[config.mk]
export PLATFORM = ihp-sg13g2
export DESIGN_NAME = freq_meter
export DESIGN_NICKNAME = d
export VERILOG_FILES = /design/src/rtl/freq_meter_pkg.sv /design/src/rtl/freq_meter_sync_edge.sv /design/src/rtl/freq_meter.sv
export SDC_FILE = /design/constraint.sdc
export NUM_CORES = 1
export LEC_CHECK = 0
export BUFFER_PORTS_ARGS = -buffer_cell sg13g2_buf_2
export CORE_UTILIZATION = 54
export DETAILED_ROUTE_END_ITERATION = 16
export HOLD_SLACK_MARGIN = 0.1
export PLACE_DENSITY = 0.81
export SLEW_MARGIN = 40
export SYNTH_ARGS = -nofsm -noshare
export SYNTH_HDL_FRONTEND = slang
export SYNTH_SLANG_ARGS = --single-unit
[constraint.sdc]
create_clock -name clk_in -period 1.8 [get_ports clk_in]
set_input_delay 0.18 -clock clk_in [delete_from_list [all_inputs] [get_ports clk_in]]
set_output_delay 0.18 -clock clk_in [all_outputs]
set_load 0.05 [all_outputs]
[src/rtl/freq_meter_pkg.sv]
// Shared constants for the frequency meter: FSM state encoding and default sizing.
package freq_meter_pkg;

  localparam logic [0:0] ST_IDLE = 1'b0;
  localparam logic [0:0] ST_GATE = 1'b1;

  // One second at 100 MHz; 28 bits holds any count up to that rate.
  localparam int unsigned DEF_GATE_CYCLES = 100_000_000;
  localparam int unsigned DEF_CNT_W       = 28;

endpackage

[src/rtl/freq_meter_sync_edge.sv]
// Two-flop synchronizer followed by a registered rising-edge detector.
// A 0->1 on async_in yields a one-cycle rise_pulse three clk_in cycles later.
module sync_edge (
  input  logic clk_in,
  input  logic rst,
  input  logic async_in,
  output logic rise_pulse
);

  logic meta_q;
  logic sync_q;
  logic sync_d;

  // NOTE: non-blocking assignments make every flop sample the pre-edge value,
  // so the chain really is three stages deep rather than collapsing into one.
  always_ff @(posedge clk_in or posedge rst) begin
    if (rst) begin
      meta_q     <= 1'b0;
      sync_q     <= 1'b0;
      sync_d     <= 1'b0;
      rise_pulse <= 1'b0;
    end else begin
      meta_q     <= async_in;
      sync_q     <= meta_q;
      sync_d     <= sync_q;
      rise_pulse <= sync_q & ~sync_d;
    end
  end

endmodule

[src/rtl/freq_meter.sv]
// Gated frequency counter: counts rising edges of sig_in over GATE_CYCLES clk_in
// cycles, single-shot on start or back-to-back while cont is high.
module freq_meter
  import freq_meter_pkg::*;
#(
  parameter int unsigned GATE_CYCLES = DEF_GATE_CYCLES,
  parameter int unsigned CNT_W       = DEF_CNT_W
) (
  input  logic             clk_in,
  input  logic             rst,
  input  logic             sig_in,
  input  logic             start,
  input  logic             cont,
  output logic             busy,
  output logic             done,
  output logic [CNT_W-1:0] freq,
  output logic             ovf
);

  localparam int unsigned      GW       = (GATE_CYCLES > 1) ? $clog2(GATE_CYCLES) : 1;
  localparam logic [GW-1:0]    LAST     = GW'(GATE_CYCLES - 1);
  localparam logic [CNT_W-1:0] CNT_MAX  = '1;

  logic             rise_pulse;
  logic [0:0]       state;
  logic [GW-1:0]    gate_cnt;
  logic [CNT_W-1:0] edge_cnt;
  logic [CNT_W-1:0] edge_nxt;
  logic             win_ovf;
  logic             ovf_nxt;
  logic             last_cycle;

  sync_edge u_sync_edge (
    .clk_in     (clk_in),
    .rst        (rst),
    .async_in   (sig_in),
    .rise_pulse (rise_pulse)
  );

  // NOTE: both outputs get a default before the if, so no latch is inferred.
  always_comb begin
    edge_nxt = edge_cnt;
    ovf_nxt  = win_ovf;
    if (rise_pulse) begin
      if (edge_cnt == CNT_MAX) ovf_nxt  = 1'b1;
      else                     edge_nxt = edge_cnt + 1'b1;
    end
  end

  assign last_cycle = (gate_cnt == LAST);
  assign busy       = (state == ST_GATE);

  // edge_nxt already folds in the final cycle's pulse, so the result register
  // captures it directly without an extra cycle of latency.
  always_ff @(posedge clk_in or posedge rst) begin
    if (rst) begin
      state    <= ST_IDLE;
      gate_cnt <= '0;
      edge_cnt <= '0;
      win_ovf  <= 1'b0;
      done     <= 1'b0;
      freq     <= '0;
      ovf      <= 1'b0;
    end else begin
      done <= 1'b0;
      if (state == ST_IDLE) begin
        if (start || cont) begin
          state    <= ST_GATE;
          gate_cnt <= '0;
          edge_cnt <= '0;
          win_ovf  <= 1'b0;
        end
      end else if (last_cycle) begin
        freq     <= edge_nxt;
        ovf      <= ovf_nxt;
        done     <= 1'b1;
        state    <= cont ? ST_GATE : ST_IDLE;
        gate_cnt <= '0;
        edge_cnt <= '0;
        win_ovf  <= 1'b0;
      end else begin
        gate_cnt <= gate_cnt + 1'b1;
        edge_cnt <= edge_nxt;
        win_ovf  <= ovf_nxt;
      end
    end
  end

endmodule

==> results of run 1 <==
worst paths after layout:
kind                                         startpoint                      endpoint  slack, ns  cells past startpoint
setup / recovery                gate_cnt[0]$_DFFE_PP0P_                busy$_DFF_PP0_       0.11                      6
hold / removal                                      rst          freq[10]$_DFFE_PP0P_       0.11                      2
setup reg to reg                gate_cnt[0]$_DFFE_PP0P_                busy$_DFF_PP0_       0.11                      6
hold reg to reg            u_sync_edge.meta_q$_DFF_PP0_  u_sync_edge.sync_q$_DFF_PP0_       0.19                      0
max in group asynchronous                           rst          freq[18]$_DFFE_PP0P_       1.16                      4
min in group clk_in        u_sync_edge.meta_q$_DFF_PP0_  u_sync_edge.sync_q$_DFF_PP0_       0.19                      0
synthesized netlist by cell type, types with 7 or more instances:
| cell | count | area (sq um) |
|---|---|---|
| dfrbpq_1 | 91 | 4460 |
| nor2_1 | 65 | 472 |
| o21ai_1 | 57 | 517 |
| a21oi_1 | 52 | 472 |
| inv_1 | 33 | 180 |
| xnor2_1 | 32 | 464 |
| nand2_1 | 29 | 210 |
| nor3_1 | 24 | 218 |
| buf_2 | 23 | 209 |
| nand4_1 | 23 | 250 |
| buf_1 | 22 | 160 |
| nand3_1 | 22 | 200 |
| nor4_1 | 13 | 142 |
| a21oi_2 | 8 | 116 |
| a22oi_1 | 8 | 86.8 |
| and2_1 | 7 | 63.5 |
| and4_1 | 7 | 102 |
| mux2_1 | 7 | 127 |
| nand2b_1 | 7 | 63.5 |
power by group through the flow:
stage	registers (mW)	clock network (mW)	logic, mW
after detailed placement	3.17	0	0.432
final	3.15	1.19	0.445
after global placement	3.15	0	0.415
after global routing	3.17	1.30	0.498
after floorplan	3.09	0	0.411
after CTS	3.14	1.22	0.438
logic make-up after synthesis:
logic type / Yosys count / share of synthesized area [%]
DFF: 91 / 49.7
AOI/OAI and AO/OA: 131 / 14.1
xor gates and xnor gates: 32 / 5.17
muxes: 7 / 1.41
buffers and inverters: 83 / 7.01
and+or+nand+nor: 220 / 22.6
metrics by stage:
step,hold WS (ns),std cells
after floorplan,0.184,564
after global placement,0.185,609
after detailed placement,0.184,609
after CTS,0.114,634
after global routing,0.100,636
final,0.114,636
layout make-up:
type | instances | area [sq um]
fill | 852 | 6270
sequential | 91 | 4460
multi-input combinational | 390 | 3890
timing repair buffer | 100 | 831
clock buffer | 17 | 392
inverter | 33 | 181
clock inverter | 5 | 27.2
repair_timing:
action,in CTS,in global routing
setup buffers,0,2
setup endpoints to repair,0,5
hold buffers,3,0
hold endpoints to repair,2,0
state kept, by name, summed over array words and instances, names as in the netlist:
name / cells
u_sync_edge.sync_q: 1
gate_cnt: 27
win_ovf: 1
ovf: 1
busy: 1
edge_cnt: 28
done: 1
u_sync_edge.meta_q: 1
u_sync_edge.rise_pulse: 1
u_sync_edge.sync_d: 1
freq: 28
routing by layer:
metal	vias to the layer above	wire, um	GRT usage [%]
Metal1	2165	-	-
Metal2	1974	8560	22.0
Metal3	141	6420	11.6
Metal4	0	726	0.136
Metal5	-	0	0
worst max-delay path: stages, from the launching register on:
cell,delay [ns]
dfrbpq_1,0.25
nand4_1,0.21
or4_1,0.27
nor3_2,0.20
buf_1,0.19
o21ai_1,0.08
dlygate4sd3_1,0.38
==> metrics.cfg, run 1 <==
[sta]
worst_slew_pin_tran_ns=0.417
fin_setup_tns_ns=0
timing.max_slew.rel_slack_pct=83.4
rsz0062_at_grt=no
final-max-slew-violation-count=0
fanout_violations=1
finalCriticalPeriod_ns=1.69
hold_viol=0
max_freq_ghz=0.592
finalWorstSetupSlack_ns=0.112
setup-violations-final=0
max_clock_skew_ns=0.00747
final_min_period_over_clock_period_pct=93.8

[cts]
worstSkewPairLatency_ns=0.34
clock_sink_count=91
clk_root_buffer_cell=buf_4
clock_tree.htree_level_count=4
clk_pin_slew_worst_paths_ns=0.04
cts_resized=0
clk_path_buf_depth=2
tritoncts.num_buffers=17
cts_tree=built

[synthesis]
mappedNetlistArea_sq_mm=0.00898
yosys.cell_types.count=29
ys_warn_count=1
syn_nets=569
yosys_register_bits=91
postSynthAreaPerCell_sq_um=15.9
post_synthesis_sequential_area_ratio_pct=49.7
postSynthCellCount=564
synth-main-ff-cell=dfrbpq_1

[pwr]
power.leakage_nw=439
vdd_drop_max_mv=3.17
totalPowerFinal_mw=4.78
swShare_pct=19.8
p_seq_share_pct=65.8
p_per_area_mw_per_mm2=489
comb_power_share_pct=9.3
p_clk_share_pct=24.9
p_int_mw=3.84
p_switching_mw=0.947

[die]
taps=0
fp.coreArea_sq_mm=0.0160
fp.dieH_um=164
dieArea_sq_mm=0.0269
floorplan.initialDensity_pct=55.9
die_x_um=164
design.portCount=36
row_count=33

[layout]
final_cell_area_sq_mm=0.00978
nets=638
syn_to_final_growth_pct=8.93
final_core_util_pct=60.9
layout.cells.most_common=dfrbpq_1
final_layout_size_suffix_gt1_share_pct=11.2
antenna-diode-count=0
leading_cell_types_in_the_layout_fill_and_taps_excluded=dfrbpq_1 (91), nor2_1 (65), o21ai_1 (57), buf_1 (57), a21oi_1 (52)

[run]
timing.max_cap.violations=0

[global_routing]
maximum_number_of_pins_on_one_net_before_global_route_repair=17
first_pass_grt_wire_length_mm=25.5
antenna_found_initial=0
overflow=0
grt_use_total_pct=8.15
vias_in_the_first_global_route=4109

[setup_path]
worst-endpoint-arrival_ns=1.91
endpoint_kind=register
worst-path-max-fanout=8
critPathLaunchType=register
crit_required_ns=2.02
timing_worst_setup_path_type=register to register

[detailed_routing]
detail_route.drc_violations=0
via_count=4280
drt_pass1_iterations=5
detail_route.iter0.violations=426
final_antenna_net_count=0
route.detailed.wl_per_inst_um=24.7
postRouteWirelength_mm=15.7
route.detailed.vias_per_inst=6.73

[placed_design]
hpwl_mm=11.8
placement.io_buffers=35
place.gp.congestion=0.474
detailedPlace.worstSlack_ns=0.169
post_dp_cell_area_sq_mm=0.00929

[run_status]
failed_checks=fanout limit
outcome=complete, but fails checks

[hold_path]
hp-class=input pin to async pin

(Power assumes the default switching activity.)
==> inputs of run 2 (changes only) <==
- CORE_MARGIN: default -> 22
==> metrics.cfg, run 2 (synthesis results as in run 1) <==
[run_status]
outcome=complete, but fails checks
failed_checks=fanout limit

[setup_path]
critPathLaunchType=register
worst-endpoint-arrival_ns=1.86  ; -0.05 ns
worstPathCellList=and4_1 -> nand4_1 -> buf_1 -> buf_1 -> nor4_1 -> nor3_1 -> a21oi_1
path_common_cell=buf_1
endpoint_kind=register
critPathSlowestCell=and4_1
crit_required_ns=2.01  ; about the same
worst-path-max-fanout=8  ; unchanged
critical_path.max_stage_delay_ns=0.28  ; -0.10 ns
timing_worst_setup_path_type=register to register
crit_family=simple AND/OR/NAND/NOR gates
cp.buffers_inverters=2  ; unchanged

[die]
row_count=33  ; unchanged
fp.coreArea_sq_mm=0.0160  ; unchanged
design.portCount=36  ; unchanged
taps=0  ; unchanged
fp.dieH_um=173  ; +5.5%
die_x_um=173  ; +5.5%
dieArea_sq_mm=0.0299  ; +11%
floorplan.initialDensity_pct=55.9  ; unchanged

[layout]
filler_cell_count=828  ; -2.8%
seq_area_sq_mm=0.00446  ; unchanged
layout.cells.most_common=dfrbpq_1
antenna-diode-count=0  ; unchanged
nets=633  ; -0.78%
layout.cells.non_filler=631  ; -0.79%
leading_cell_types_in_the_layout_fill_and_taps_excluded=dfrbpq_1 (91), nor2_1 (65), o21ai_1 (57)
reg.largest.list=edge_cnt: 28 flops, freq: 28 flops, gate_cnt: 27 flops
syn_to_final_growth_pct=8.47
final_layout_size_suffix_gt1_share_pct=11.6  ; +0.41 points
multi_input_comb_area_sq_mm=0.00389  ; unchanged

[cts]
number_of_buffers_inserted_for_hold_repair_after_clock_tree_synthesis=2  ; -1
cts_resized=0  ; unchanged
tritoncts.num_buffers=17  ; unchanged
clk_pin_slew_worst_paths_ns=0.04  ; about the same
clk_path_buf_depth=2  ; unchanged
post_cts.repair.setup_buffers=0  ; unchanged
clk_root_buffer_cell=buf_4
clock_sink_count=91  ; unchanged
clock_tree.htree_level_count=4  ; unchanged
worstSkewPairLatency_ns=0.33  ; about the same
cts_tree=built

[placed_design]
hpwl_mm=12.3  ; +4.0%
placement.io_buffers=35  ; unchanged
placed_cells=607  ; -0.33%
place.gp.congestion=0.507  ; +6.9%

[pwr]
power.leakage_nw=446  ; +1.7%
vdd_drop_max_mv=6.98  ; +120%
p_per_area_mw_per_mm2=491  ; +0.38%

[detailed_routing]
drt_pass1_iterations=4  ; -1
detail_route.drc_violations=0  ; unchanged
detail_route.iter0.violations=406  ; -4.7%
metal2_length_mm=8.64  ; +0.93%
final_antenna_net_count=0  ; unchanged
route.metal4.wl_um=745  ; +2.6%
metal3RoutedLength_mm=6.93  ; +8.1%
route.detailed.wl_per_inst_um=25.9  ; +4.7%
via_count=4321  ; +0.96%
postRouteWirelength_mm=16.3  ; +3.9%
route.detailed.vias_per_inst=6.85  ; +1.8%

[sta]
worst_slew_pin_tran_ns=0.410  ; -0.00713 ns
fin_setup_tns_ns=0  ; unchanged
timing.max_slew.rel_slack_pct=83.7  ; +0.28 points
max_clock_skew_ns=0.00710  ; -0.000366 ns
hold_viol=0  ; unchanged
final_min_period_over_clock_period_pct=91.7  ; -2.1 points
rsz0062_at_grt=no
fanout_violations=1  ; unchanged
setup-violations-final=0  ; unchanged
finalCriticalPeriod_ns=1.65  ; -0.0376 ns
max_freq_ghz=0.606  ; +2.3%
final-max-slew-violation-count=0  ; unchanged

[global_routing]
grt_use_total_pct=7.36  ; -0.79 points
vias_in_the_first_global_route=4210  ; +2.5%
first_pass_grt_wire_length_mm=26.3  ; +3.1%
overflow=0  ; unchanged
antenna_found_initial=0  ; unchanged
maximum_number_of_pins_on_one_net_before_global_route_repair=17  ; unchanged

[hold_path]
hp-class=input pin to async pin

[run]
timing.max_cap.violations=0  ; unchanged

==> run 2: changes by cell type in the layout (fill, tap and decap cells not counted) <==
cell / change
buf_1: -6
buf_2: +2
dlygate4sd3_1: -1
==> run 2: where the power goes <==
group          switching [mW]  internal (mW)
logic                   0.267          0.180
registers               0.177           2.98
clock network           0.503          0.678
total                   0.946           3.83
==> run 2: layout make-up <==
| type | count | area share, % |
|---|---|---|
| Inverter | 33 | 1.86 |
| Timing Repair Buffer | 95 | 8.11 |
| Clock inverter | 5 | 0.279 |
| Sequential cell | 91 | 45.8 |
| Clock buffer | 17 | 4.02 |
| Multi-Input combinational cell | 390 | 39.9 |
==> run 2: path summary, 6_finish.rpt <==
path	cells after the start	start	endpoint	slack, ns
hold / removal	2	rst	edge_cnt[4]$_DFFE_PP0P_	0.11
hold reg to reg	0	u_sync_edge.meta_q$_DFF_PP0_	u_sync_edge.sync_q$_DFF_PP0_	0.19
setup reg to reg	7	u_sync_edge.rise_pulse$_DFF_PP0_	freq[22]$_DFFE_PP0P_	0.15
min in group clk_in	3	start	busy$_DFF_PP0_	0.12
max in group asynchronous	4	rst	edge_cnt[22]$_DFFE_PP0P_	1.15
setup / recovery	7	u_sync_edge.rise_pulse$_DFF_PP0_	freq[22]$_DFFE_PP0P_	0.15
==> run 2: worst register-to-register path, stage by stage, from the launching register on <==
cell and delay, ns:
dfrbpq_1 0.23, and4_1 0.28, nand4_1 0.26, buf_1 0.17, buf_1 0.16, nor4_1 0.26, nor3_1 0.09, a21oi_1 0.08
==> run 2: layer usage <==
metal / vias up / GRT usage (%) / share of wire, %
Metal1: 2162 / - / -
Metal2: 2018 / 19.5 / 53
Metal3: 141 / 11.0 / 42
Metal4: 0 / 0 / 4.6
Metal5: - / 0 / 0
==> run 2: stage by stage <==
| stage | hold slack [ns] | worst slack (ns) | total power [mW] | utilization [%] | cell area (sq um) |
|---|---|---|---|---|---|
| global route | 0.101 | 0.0703 | 4.94 | 60.7 | 9740 |
| detailed placement | 0.186 | 0.213 | 3.61 | 57.9 | 9290 |
| CTS | 0.101 | 0.204 | 4.79 | 60.7 | 9740 |
| global placement | 0.184 | 0.228 | 3.57 | 57.9 | 9290 |
| finish | 0.109 | 0.149 | 4.78 | 60.7 | 9740 |
| floorplan | 0.184 | 0.422 | 3.50 | - | 8980 |
==> inputs of run 3 (changes only) <==
- CORE_MARGIN: 22 -> 25
==> metrics.cfg, run 3 (synthesis results as in run 1) <==
[run_status]
outcome=complete, but fails checks
failed_checks=fanout limit

[die]
fp.coreArea_sq_mm=0.0160  ; -0.37%
dieArea_sq_mm=0.0320  ; +7.1%
fp.dieH_um=179  ; +3.5%
row_count=33  ; unchanged
die_x_um=179  ; +3.5%
design.portCount=36  ; unchanged
taps=0  ; unchanged
floorplan.initialDensity_pct=56.2  ; +0.21 points

[sta]
final-max-slew-violation-count=0  ; unchanged
hold_viol=0  ; unchanged
fin_setup_tns_ns=0  ; unchanged
fanout_violations=1  ; unchanged
rsz0062_at_grt=no
finalWorstSetupSlack_ns=0.170  ; +0.0208 ns
setup-violations-final=0  ; unchanged
timing.max_slew.rel_slack_pct=85.2  ; +1.5 points
finalCriticalPeriod_ns=1.63  ; -0.0208 ns
final_min_period_over_clock_period_pct=90.6  ; -1.2 points
worst_slew_pin_tran_ns=0.372  ; -0.0384 ns
max_freq_ghz=0.613  ; +1.3%
max_clock_skew_ns=0.00579  ; -0.00131 ns

[global_routing]
overflow=0  ; unchanged
antenna_found_initial=0  ; unchanged
vias_in_the_first_global_route=4198  ; -0.29%
maximum_number_of_pins_on_one_net_before_global_route_repair=17  ; unchanged
grt_use_total_pct=7.05  ; -0.30 points
first_pass_grt_wire_length_mm=26.1  ; -0.87%

[placed_design]
placement.io_buffers=35  ; unchanged
hpwl_mm=12.4  ; +0.71%
detailedPlace.worstSlack_ns=0.202  ; -0.0112 ns
placed_cells=610  ; +0.49%
place.gp.congestion=0.506  ; -0.16%

[cts]
number_of_buffers_inserted_for_hold_repair_after_clock_tree_synthesis=3  ; +1
clk_pin_slew_worst_paths_ns=0.04  ; about the same
clk_root_buffer_cell=buf_4
clock_tree.htree_level_count=4  ; unchanged
worstSkewPairLatency_ns=0.34  ; about the same
tritoncts.num_buffers=17  ; unchanged
cts_tree=built
post_cts.repair.setup_buffers=0  ; unchanged
cts_resized=0  ; unchanged
clk_path_buf_depth=2  ; unchanged
clock_sink_count=91  ; unchanged

[pwr]
p_switching_mw=0.955  ; +0.96%
vdd_drop_max_mv=10.1  ; +45%
p_per_area_mw_per_mm2=488  ; -0.62%
p_clk_share_pct=25.0  ; +0.3 points
p_seq_share_pct=65.7  ; -0.3 points
power.leakage_nw=431  ; -3.5%
swShare_pct=19.9  ; +0.14 points
comb_power_share_pct=9.3  ; about the same
p_int_mw=3.84  ; about the same

[detailed_routing]
drt_pass1_iterations=5  ; +1
route.detailed.wl_per_inst_um=25.8  ; -0.40%
detail_route.iter0.violations=310  ; -24%
via_count=4373  ; +1.2%
final_antenna_net_count=0  ; unchanged
route.detailed.vias_per_inst=6.88  ; +0.41%
detail_route.drc_violations=0  ; unchanged
postRouteWirelength_mm=16.4  ; +0.39%

[layout]
leading_cell_types_in_the_layout_fill_and_taps_excluded=dfrbpq_1 (91), nor2_1 (65), o21ai_1 (57)
reg.largest.list=edge_cnt: 28 flops, freq: 28 flops, gate_cnt: 27 flops
layout.cells.most_common=dfrbpq_1
final_layout_size_suffix_gt1_share_pct=11.9  ; +0.38 points
layout.cells.non_filler=636  ; +0.79%
antenna-diode-count=0  ; unchanged
syn_to_final_growth_pct=9.40
nets=638  ; +0.79%

[setup_path]
critPathLaunchType=register
timing_worst_setup_path_type=register to register
worst-path-max-fanout=8  ; unchanged
crit_required_ns=2.01  ; about the same
worst-endpoint-arrival_ns=1.84  ; -0.02 ns
endpoint_kind=register

[run]
timing.max_cap.violations=0  ; unchanged

[hold_path]
hp-class=register to register

[run 3: critical path, stage by stage (launching register included)]
cell      delay [ns]
dfrbpq_1        0.23
and4_1          0.27
nand4_1         0.27
buf_1           0.17
buf_1           0.15
nor4_1          0.24
nor3_1          0.09
a21oi_1         0.08
[run 3: power by group through the flow]
stage / Clock, mW / Combinational (mW) / Sequential, mW
2_1_floorplan: 0 / 0.411 / 3.09
3_3_place_gp: 0 / 0.409 / 3.16
3_5_place_dp: 0 / 0.432 / 3.17
4_1_cts: 1.22 / 0.440 / 3.14
5_1_grt: 1.30 / 0.492 / 3.17
6_report: 1.20 / 0.444 / 3.15
[run 3: layout make-up]
type	count	area, sq um
multi-input cells	390	3890
repair buffers	100	873
fillers	852	6170
clock inverters	5	27.2
clock buffers	17	392
inverters	33	181
flip-flops and latches	91	4460
[run 3: final timing paths]
kind                                                endpoint  slack (ns)  cells after the start                          from
worst max register to register          freq[22]$_DFFE_PP0P_        0.17                      7       edge_cnt[1]$_DFFE_PP0P_
worst min-delay path            u_sync_edge.sync_q$_DFF_PP0_        0.19                      0  u_sync_edge.meta_q$_DFF_PP0_
max in group asynchronous           edge_cnt[13]$_DFFE_PP0P_        0.73                      6                           rst
min in group asynchronous       u_sync_edge.meta_q$_DFF_PP0_        0.49                      3                           rst
worst min register to register  u_sync_edge.sync_q$_DFF_PP0_        0.19                      0  u_sync_edge.meta_q$_DFF_PP0_
worst max-delay path                    freq[22]$_DFFE_PP0P_        0.17                      7       edge_cnt[1]$_DFFE_PP0P_
[run 3: layer usage]
| metal | routed length (um) | vias up | GRT usage [%] | part of all wire [%] |
|---|---|---|---|---|
| Metal1 | - | 2174 | - | - |
| Metal2 | 8470 | 1993 | 18.9 | 52 |
| Metal3 | 6970 | 202 | 10.3 | 43 |
| Metal4 | 921 | 4 | 0 | 5.6 |
| Metal5 | 25 | - | 0 | 0.15 |
[run 3: metrics by stage]
stage               hold WS, ns  power [mW]  utilization, %  area, sq um
CTS                       0.109        4.80            61.3         9810
floorplan                 0.184        3.50               -         8980
detailed placement        0.184        3.60            58.4         9340
global route              0.197        4.96            61.4         9820
global placement          0.186        3.57            58.4         9340
finish                    0.194        4.79            61.4         9820
